### config.mk
export PLATFORM = ihp-sg13g2
export DESIGN_NAME = rr_arbiter4
export DESIGN_NICKNAME = d
export VERILOG_FILES = /design/src/rtl/rr_arbiter4.sv
export SDC_FILE = /design/constraint.sdc
export NUM_CORES = 1
export LEC_CHECK = 0
export ABC_AREA = 0
export BUFFER_PORTS_ARGS = -buffer_cell sg13g2_buf_1
export CAP_MARGIN = 20
export CORE_AREA = 18 18 81 84
export CTS_CLUSTER_DIAMETER = 40
export DETAILED_ROUTE_END_ITERATION = 10
export DIE_AREA = 0 0 99 102
export HOLD_SLACK_MARGIN = 0.08
export PLACE_DENSITY = 0.45
export SYNTH_ARGS = -nofsm -noshare
export SYNTH_HDL_FRONTEND = slang
export SYNTH_SLANG_ARGS = --single-unit
### constraint.sdc
create_clock -name clk_i -period 1.4 [get_ports clk_i]
set_input_delay 0 -clock clk_i [delete_from_list [all_inputs] [get_ports clk_i]]
set_output_delay 0 -clock clk_i [all_outputs]
set_load 0.05 [all_outputs]
### src/rtl/rr_arbiter4.sv
// rr_arbiter4 - four-requester round-robin arbiter for a shared 4:1 datapath mux.
// Picks one requester, drives a one-hot grant and the mux select, and holds
// the grant until the shared resource reports completion. Priority rotates so
// that the requester after the last one served is scanned first.
//
// Optional feature macro: ARB_TIMEOUT_EN (forced release after MAX_HOLD busy cycles).
//
// Ports:
//   clk_i      rising-edge clock
//   rst_i      synchronous active-high reset
//   req_i      request per requester (bit n = requester n)
//   done_i     shared resource finished the current transaction (used only while busy)
//   grant_o    registered one-hot grant, zero when idle
//   sel_o      registered mux select for the granted requester
//   valid_o    transaction active toward the shared resource
//   ack_o      combinational completion strobe, grant_o & {4{done_i}}
//   busy_o     arbiter is in the busy state
//   timeout_o  one-cycle forced-release pulse (constant 0 without ARB_TIMEOUT_EN)
module rr_arbiter4 #(
  parameter int unsigned SEL_INVERT = 0,
  parameter int unsigned MAX_HOLD   = 16
) (
  input  logic       clk_i,
  input  logic       rst_i,
  input  logic [3:0] req_i,
  input  logic       done_i,
  output logic [3:0] grant_o,
  output logic [1:0] sel_o,
  output logic       valid_o,
  output logic [3:0] ack_o,
  output logic       busy_o,
  output logic       timeout_o
);

  if (MAX_HOLD == 0) begin : g_bad_max_hold
    $error("rr_arbiter4: MAX_HOLD must be >= 1");
  end

  typedef enum logic {
    IDLE = 1'b0,
    BUSY = 1'b1
  } state_t;

  state_t     state, state_nxt;
  logic [1:0] ptr, ptr_nxt;
  logic [1:0] idx, idx_nxt;
  logic [3:0] grant_nxt;
  logic [1:0] sel_nxt;
  logic [1:0] pick;
  logic       pick_ok;
  logic       expire;

  // First requester at or after ptr, wrapping modulo 4.
  always_comb begin
    pick    = '0;
    pick_ok = 1'b0;
    for (int unsigned k = 0; k < 4; k++) begin
      if (!pick_ok && req_i[ptr + 2'(k)]) begin
        pick    = ptr + 2'(k);
        pick_ok = 1'b1;
      end
    end
  end

`ifdef ARB_TIMEOUT_EN
  localparam int unsigned CW = $clog2(MAX_HOLD + 1);

  logic [CW-1:0] hold_cnt;
  logic          timeout_q;

  assign expire = (hold_cnt == CW'(MAX_HOLD - 1));

  // Cleared throughout IDLE, so it starts at zero on the first busy cycle.
  always_ff @(posedge clk_i) begin
    if (rst_i) begin
      hold_cnt  <= '0;
      timeout_q <= 1'b0;
    end else begin
      timeout_q <= (state == BUSY) && !done_i && expire;
      if (state == IDLE) begin
        hold_cnt <= '0;
      end else if (!done_i) begin
        hold_cnt <= hold_cnt + CW'(1);
      end
    end
  end

  assign timeout_o = timeout_q;
`else
  assign expire    = 1'b0;
  assign timeout_o = 1'b0;
`endif

  always_comb begin
    state_nxt = state;
    ptr_nxt   = ptr;
    idx_nxt   = idx;
    grant_nxt = grant_o;
    sel_nxt   = sel_o;
    unique case (state)
      IDLE: begin
        if (pick_ok) begin
          state_nxt = BUSY;
          idx_nxt   = pick;
          grant_nxt = 4'b0001 << pick;
          sel_nxt   = (SEL_INVERT != 0) ? 2'd3 - pick : pick;
        end
      end
      BUSY: begin
        // done_i and expiry release identically; only timeout_o differs.
        if (done_i || expire) begin
          state_nxt = IDLE;
          grant_nxt = '0;
          ptr_nxt   = idx + 2'd1;
        end
      end
    endcase
  end

  always_ff @(posedge clk_i) begin
    if (rst_i) begin
      state   <= IDLE;
      ptr     <= '0;
      idx     <= '0;
      grant_o <= '0;
      sel_o   <= '0;
    end else begin
      state   <= state_nxt;
      ptr     <= ptr_nxt;
      idx     <= idx_nxt;
      grant_o <= grant_nxt;
      sel_o   <= sel_nxt;
    end
  end

  assign valid_o = (state == BUSY);
  assign busy_o  = (state == BUSY);
  assign ack_o   = grant_o & {4{done_i}};

endmodule

==> run metrics, run 1 <==
status finished clean; hpwl dp 1580 um; Post-CTS Setup Inserts 0; root buffer cell buf_2; Ys Warns 1; P_leak 0.177 uW; Congestion Overflow GR 0; maxcap violations 0; synthesized area 960 sq um; first-pass GRT wire length 3200 um; GRT Total Usage 0.0295; num rows 17; pin count of the biggest net entering global routing 9; per-cell routed wire length 20.2 um; max-fanout violation count 0; Syn Inst Count 64; fmax 1.05 GHz; number of global-route vias before repair 517; Post-CTS Hold Fix Bufs 1; Num CTS Buffers 3; drt first pass iters 3; Via density 5.11; via count 475; die height 102 um; CTS tree built; final hold vios 0; Filler cells 287; clock tree sinks 9; period utilisation layout 0.679; IO buf count 18; final setup vio count 0; Residual DRC 0; Worst slew margin 0.876; area of the multi-input gates 468 sq um; die width 99 um; Worst setup EP type flip-flop; insertion delay to the later sink of the worst-skew pair 0.16 ns; Synth Area per Inst 15.0 sq um; CP required 1.44 ns; CP Max Fanout 6; gp weighted congestion 0.490; antenna cells 0; Tmin final 0.951 ns; Clock Path Buffers 2; Crit Path Category flip-flop to flip-flop; layout cell share with drive strength beyond 1 0.0538; post-synthesis sequential area ratio 0.459; Worst setup SP type flip-flop; Nets 101; Setup TNS Final 0 ns; HP Class input pin to flip-flop; worst-margin pin slew 0.311 ns; Reg area 441 sq um; DR iter-0 viols 8; Slew Limit Fails 0; DIE AREA 10100 sq um; # H-tree levels 1; CTS clk-pin slew, worst paths 0.05 ns; Fin Hold WS 0.206 ns; Core ar. 4010 sq um; clock skew 0.000805 ns; IO Pins 20; Synth Register Bits 9; post-CTS sizing 0; WL final 1880 um; Unique masters post-synth 23; Arr. time, crit path 0.99 ns; initial antenna violation count 0; PwrDens 478 nW/um^2; tap cells 0; RSZ-0062 raised after global routing no; DRT antenna net count 0; Area growth, synth to finish 23.3%; VDD IR max 3.22 mV; initial core utilization 0.239
## per-stage QoR
| step | worst slack [ns] | power (uW) | instances | utilization | cell area (sq um) |
|---|---|---|---|---|---|
| detailed placement | 0.472 | 471 | 88 | 0.283 | 1130 |
| global placement | 0.477 | 471 | 88 | 0.283 | 1130 |
| global route | 0.367 | 597 | 93 | 0.295 | 1180 |
| finish | 0.449 | 565 | 93 | 0.295 | 1180 |
| floorplan | 0.513 | 445 | 72 | - | 1020 |
| CTS | 0.446 | 572 | 93 | 0.295 | 1180 |
## final timing paths
kind	from	end	slack, ns	depth (start not counted)
max	ptr[1]	idx[1]	0.45	4
min	req_i[3]	grant_o[0]	0.21	4
max reg2reg	ptr[1]	idx[1]	0.45	4
min reg2reg	grant_o[0]	grant_o[0]	0.30	2
## metal layers
metal / global-route usage / vias to the layer above / wire length [um]
Metal1: - / 276 / -
Metal2: 0.0710 / 199 / 1000
Metal3: 0.0491 / 0 / 876
Metal4: 0 / 0 / 0
Metal5: 0 / - / 0
## critical path, stage by stage, from the launching register on
cell	delay, ns
dfrbpq_1	0.23
nand2_1	0.08
a221oi_1	0.29
or3_1	0.17
a21oi_1	0.06
## area by class of cell
type,count,area share
sequential,9,0.373
inverter,4,0.0184
timing repair buffer,19,0.124
clock inverter,1,0.00460
multi-input combinational,47,0.396
clock buffer,3,0.0230
tie,10,0.0613
## layout by cell type, fill, tap and decap left out, drive strengths merged
master / Yosys / layout
buf: 2 / 21
nand2b: 3 / 3
tielo: 1 / 1
nor2: 4 / 4
or3: 2 / 2
nor4: 1 / 1
and3: 1 / 1
inv: 4 / 5
nor2b: 2 / 2
a221oi: 1 / 1
nand2: 5 / 5
and2: 4 / 4
dlygate4sd3: 0 / 1
nor3: 2 / 2
a21oi: 7 / 7
or2: 1 / 1
nand3: 4 / 4
tiehi: 1 / 9
o21ai: 6 / 6
mux2: 1 / 1
dfrbpq: 9 / 9
xnor2: 1 / 1
or4: 2 / 2
## synth_stat cells
library cell,count,area [sq um]
nor2b_1,1,9.07
and2_1,4,36.3
buf_1,2,14.5
nor3_1,2,18.1
nand2b_1,3,27.2
nor2_1,4,29.0
nor4_2,1,21.8
o21ai_1,6,54.4
or2_1,1,9.07
or4_1,2,29.0
dfrbpq_1,9,441
a21oi_1,7,63.5
inv_1,4,21.8
a221oi_1,1,14.5
or3_1,2,25.4
tielo,1,7.26
nand2_1,5,36.3
nor2b_2,1,12.7
xnor2_1,1,14.5
mux2_1,1,18.1
nand3_1,4,36.3
tiehi,1,7.26
and3_1,1,12.7
## logic make-up (layout without fill, tap and decap cells)
| kind of cell | count (synthesis) | in the layout | synth area share |
|---|---|---|---|
| simple gates | 31 | 31 | 0.316 |
| compound gates | 14 | 14 | 0.138 |
| flops | 9 | 9 | 0.459 |
| buf+inv | 6 | 27 | 0.0378 |
| other cells | 2 | 10 | 0.0151 |
| xor+xnor | 1 | 1 | 0.0151 |
| mux | 1 | 1 | 0.0189 |
## where the power goes
part           internal [uW]  switching, uW
logic                   28.0           66.2
clock network           44.7           54.5
registers                364           8.12
## flip-flops by register name, summed over array words and instances (netlist names)
signal   cells
ptr          2
idx          2
grant_o      4
busy_o       1
Note: power is estimated with default switching activity, not from simulation.
==> inputs of run 2 (changes only) <==
- clock period: 1.4 -> 1 ns (I/O delays scaled with it)
==> run 2 against run 1 <==
Routed wire length is 1.2% higher. Clock-buffer cell count did not move. Fmax rose by 6.1%. Clock power is 43% higher. Core utilization grew 0.41 points. Via count decreased by 0.63%. Sequential power up 40%. Critical path depth increased by 1. Clock skew grew 0.0059 ns. First-iteration DRC count rose to 4.3 times the previous value.
==> run metrics, run 2 (synthesis gave the netlist of run 1 again) <==
worst-margin pin slew 0.224 ns (-0.0878 ns); initial antenna violation count 0 (unchanged); CTS clk-pin slew, worst paths 0.06 ns (about the same); Via density 4.97 (-2.7%); GRT Total Usage 0.0281 (-0.00146); initial core utilization 0.239 (unchanged); WL final 1900 um (+1.2%); clock share of power 0.179 (+0.003); final setup vio count 0 (unchanged); most common cell after layout, fill and taps aside buf_1; clock tree sinks 9 (unchanged); die height 102 um (unchanged); Tmin final 0.897 ns (-0.0543 ns); Core ar. 4010 sq um (unchanged); pin count of the biggest net entering global routing 9 (unchanged); number of global-route vias before repair 507 (-1.9%); clock skew 0.00674 ns (+0.00593 ns); drt first pass iters 2 (-1); Logic pwr share 0.170 (+0.003); maxcap violations 0 (unchanged); internal power 613 uW (+40%); max-fanout violation count 0 (unchanged); die width 99 um (unchanged); Biggest register grant_o; per-cell routed wire length 20.0 um (-0.96%); max layer used Metal4; Metal2 Routed Length 1010 um (+0.90%); Post-CTS Setup Inserts 0 (unchanged); commonest cells after routing, fill and taps aside buf_1 (19), dfrbpq_1 (9), tiehi (9); insertion delay to the later sink of the worst-skew pair 0.16 ns (about the same); Setup TNS Final 0 ns (unchanged); P_leak 0.178 uW (+0.62%); Clock Path Buffers 2 (unchanged); Worst R2R Path Depth 5 (+1); Num CTS Buffers 3 (unchanged); antenna cells 0 (unchanged); HP Class input pin to flip-flop; CTS tree built; Reg power frac 0.651 (-0.007); Metal3 WL post-DR 876 um (unchanged); IO buf count 18 (unchanged); hpwl dp 1610 um (+2.2%); Worst setup SP type flip-flop; gp weighted congestion 0.491 (+0.16%); layout cell share with drive strength beyond 1 0.0632 (+0.00939); CP Max Fanout 6 (unchanged); final hold vios 0 (unchanged); Nets 103 (+2.0%); root buffer cell buf_2; RSZ-0062 raised after global routing no; via count 472 (-0.63%); Congestion Overflow GR 0 (unchanged); DR iter-0 viols 34 (+26); setup slack at placement 0.100 ns (-0.372 ns); first-pass GRT wire length 3110 um (-2.9%); Slew Limit Fails 0 (unchanged); DIE AREA 10100 sq um (unchanged); IO Pins 20 (unchanged); Worst setup EP type flip-flop; DR WL Metal4 12 um (+12 um); hold path cells 4 (unchanged); CP required 1.02 ns (-0.42 ns); Arr. time, crit path 0.92 ns (-0.07 ns); tap cells 0 (unchanged); DRT antenna net count 0 (unchanged); status finished clean; period utilisation layout 0.897 (+0.217); biggest regs grant_o (4), idx (2), ptr (2); Psw 184 uW (+43%); Residual DRC 0 (unchanged); Worst slew margin 0.911 (+0.0350); VDD IR max 2.18 mV (-32%); Fin Hold WS 0.201 ns (-0.00457 ns); Largest register FFs 4 (unchanged); Reg area 441 sq um (unchanged); area of the multi-input gates 468 sq um (unchanged); fmax 1.11 GHz (+6.1%); Crit Path Category flip-flop to flip-flop; # H-tree levels 1 (unchanged); Filler cells 284 (-1.0%); Area growth, synth to finish 25.0%; total power 797 uW (+41%); switching share of power 0.231 (+0.00322); PwrDens 665 nW/um^2 (+39%); num rows 17 (unchanged); post-route setup slack 0.103 ns (-0.346 ns)
-- run 2: cell count changes in the layout (fill, tap and decap cells not counted) --
cell	previous run	this run
buf_1	18	19
buf_2	3	4
-- run 2: critical path: stages, from the launching register on --
cell	delay, ns
dfrbpq_1	0.24
nand2_1	0.09
a221oi_1	0.14
buf_2	0.13
o21ai_1	0.07
o21ai_1	0.10
-- run 2: layer usage --
metal / GRT usage / vias up
Metal1: - / 279
Metal2: 0.0668 / 189
Metal3: 0.0472 / 4
Metal4: 0 / 0
Metal5: 0 / -
-- run 2: area by class of cell --
class,instances,share of cell area
Clock buffer,3,0.0227
Tie cell,10,0.0605
Multi-Input combinational cell,47,0.390
Inverter,4,0.0182
Timing Repair Buffer,21,0.136
Sequential cell,9,0.368
Clock inverter,1,0.00454
-- run 2: final timing paths --
path	from	end	slack [ns]
setup / recovery	ptr[1]	grant_o[0]	0.10
hold / removal	req_i[3]	busy_o	0.20
setup reg to reg	ptr[1]	grant_o[0]	0.10
hold reg to reg	grant_o[3]	grant_o[3]	0.31
-- run 2: power by group through the flow --
stage / logic (uW) / registers, uW / clock network, uW
floorplan: 69.2 / 553 / 0
global placement: 135 / 527 / 0
detailed placement: 134 / 528 / 0
CTS: 137 / 519 / 151
global route: 151 / 520 / 171
finish: 136 / 519 / 142
-- run 2: metrics by stage --
stage | area, sq um | util | instances
floorplan | 1020 | - | 72
global placement | 1150 | 0.286 | 90
detailed placement | 1150 | 0.286 | 90
CTS | 1200 | 0.299 | 95
global route | 1200 | 0.299 | 95
finish | 1200 | 0.299 | 95
-- run 2: timing repair --
| action | CTS | global route |
|---|---|---|
| gates resized for setup | 0 | 1 |
| hold buffers | 1 | 0 |
| endpoints found under the hold margin | 4 | 0 |
| endpoints found under the setup margin | 0 | 1 |
==> inputs of run 3 (changes only) <==
- PLACE_DENSITY: 0.45 -> 0.4
==> run 3 against run 2 <==
Worst setup slack better by 0.011 ns. Critical path depth down 1. Sequential share of layout area grew 0.096 points. Global-route usage rose by 0.14 points. Sequential power about the same. Routed wire length up 6.5%. Flip-flop and latch count unchanged. Worst hold slack better by 0.0012 ns. Die area unchanged. Critical path type unchanged.
==> run metrics, run 3 (synthesis gave the netlist of run 1 again) <==
Metal3 WL post-DR 922 um (+5.3%); WHS Endpoint ptr[0]; per-cell routed wire length 21.3 um (+6.5%); Arr. time, crit path 0.91 ns (about the same); tap cells 0 (unchanged); first-pass GRT wire length 3180 um (+2.3%); DRT antenna net count 0 (unchanged); root buffer cell buf_2; DR iter-0 viols 15 (-56%); antenna cells 0 (unchanged); number of global-route vias before repair 494 (-2.6%); gp weighted congestion 0.478 (-2.6%); die height 102 um (unchanged); worst setup path start ptr[1]; final setup vio count 0 (unchanged); clock tree sinks 9 (unchanged); master of the slowest instance on the critical path or4_1; GRT Total Usage 0.0294 (+0.00136); biggest regs grant_o (4), idx (2), ptr (2); CP required 1.03 ns (about the same); Slew Limit Fails 0 (unchanged); initial core utilization 0.239 (unchanged); VDD IR max 2.14 mV (-1.7%); Via density 5.25 (+5.7%); Biggest register grant_o; final hold vios 0 (unchanged); pin count of the biggest net entering global routing 9 (unchanged); # H-tree levels 1 (unchanged); Worst slew margin 0.912 (+0.000924); Worst R2R Path Depth 4 (-1); Residual DRC 0 (unchanged); status finished clean; die width 99 um (unchanged); insertion delay to the later sink of the worst-skew pair 0.16 ns (about the same); via count 499 (+5.7%); HP Start done_i; HP Class input pin to flip-flop; Placed Cells 90 (unchanged); DIE AREA 10100 sq um (unchanged); num rows 17 (unchanged); layout cell share with drive strength beyond 1 0.0737 (+0.0105); Worst setup EP type flip-flop; WL final 2020 um (+6.5%); CTS clk-pin slew, worst paths 0.06 ns (about the same); period utilisation layout 0.886 (-0.0107); PwrDens 665 nW/um^2 (about the same); clock skew 0.0102 ns (+0.00343 ns); Worst R2R Start ptr[1]; Worst setup SP type flip-flop; RSZ-0062 raised after global routing no; FF-to-FF setup slack 0.11 ns (about the same); Area growth, synth to finish 25.1%; Crit Path Category flip-flop to flip-flop; R2R Path End grant_o[3]; fmax 1.13 GHz (+1.2%); worst-margin pin slew 0.221 ns (-0.00232 ns); CTS tree built; Setup TNS Final 0 ns (unchanged); initial antenna violation count 0 (unchanged); max-fanout violation count 0 (unchanged); Largest register FFs 4 (unchanged); Nets 103 (unchanged); hpwl dp 1680 um (+4.3%); maxcap violations 0 (unchanged); Crit path largest cell delay 0.24 ns (about the same); Num CTS Buffers 3 (unchanged); fin cells 95 (unchanged); Clock Path Buffers 2 (unchanged); Congestion Overflow GR 0 (unchanged); commonest cells after routing, fill and taps aside buf_1 (19), tiehi (9), dfrbpq_1 (8); most common cell after layout, fill and taps aside buf_1; IO buf count 18 (unchanged); DR WL Metal4 16 um (+33%); Core ar. 4010 sq um (unchanged); Critical Path, Cell by Cell nand2b_1 > a21oi_1 > or4_1 > o21ai_1; Tmin final 0.886 ns (-0.0107 ns); Metal2 Routed Length 1080 um (+7.2%); P_leak 0.176 uW (-1.1%); CP Max Fanout 6 (unchanged); IO Pins 20 (unchanged); hold path cells 5 (+1); drt first pass iters 4 (+2)
run 3: area by class of cell:
| cell class | instances | area [sq um] |
|---|---|---|
| Clock inverter | 1 | 5.44 |
| Inverter | 4 | 21.8 |
| Fill cell | 290 | 2810 |
| Sequential cell | 9 | 443 |
| Tie cell | 10 | 72.6 |
| Multi-Input combinational cell | 47 | 468 |
| Clock buffer | 3 | 27.2 |
| Timing Repair Buffer | 21 | 163 |
run 3: how the worst max path moves through the flow:
stage | end | slack [ns] | cells after the start
after CTS | grant_o[1] | 0.06 | 5
after global placement | grant_o[2] | 0.07 | 5
final | grant_o[3] | 0.11 | 4
after global routing | grant_o[1] | 0.01 | 5
after detailed placement | grant_o[2] | 0.08 | 5
after floorplan | grant_o[1] | 0.11 | 3
run 3: what timing repair did:
| item | 4_1_cts | 5_1_grt |
|---|---|---|
| endpoints found under the setup margin | 0 | 5 |
| resized for setup | 0 | 2 |
| endpoints found under the hold margin | 3 | 0 |
| hold buffers | 1 | 0 |
| setup buffers | 0 | 0 |
run 3: worst max-delay path, delay by kind of cell, from the launching register on:
kind / cells / cell delay (ns)
DFF: 1 / 0.23
and+or+nand+nor: 2 / 0.32
AOI/OAI and AO/OA: 2 / 0.20
run 3: power breakdown:
part           switching, uW  internal [uW]  total, uW
clock                   79.1           62.6        142
combinational           96.4           41.4        138
sequential              10.1            509        519
run 3: routing by layer:
layer / vias up / share of wire / global-route usage
Metal1: 278 / - / -
Metal5: - / 0 / 0
Metal4: 0 / 0.0079 / 0
Metal3: 6 / 0.46 / 0.0457
Metal2: 215 / 0.54 / 0.0748
run 3: stage by stage:
step,setup WS [ns],utilization,area (sq um),hold WS (ns),total power (uW)
2_1_floorplan,0.113,-,1020,0.0527,622
3_3_place_gp,0.0746,0.286,1150,0.244,663
3_5_place_dp,0.0838,0.286,1150,0.243,663
4_1_cts,0.0565,0.299,1200,0.214,808
5_1_grt,0.0125,0.300,1200,0.233,842
6_report,0.114,0.300,1200,0.203,799
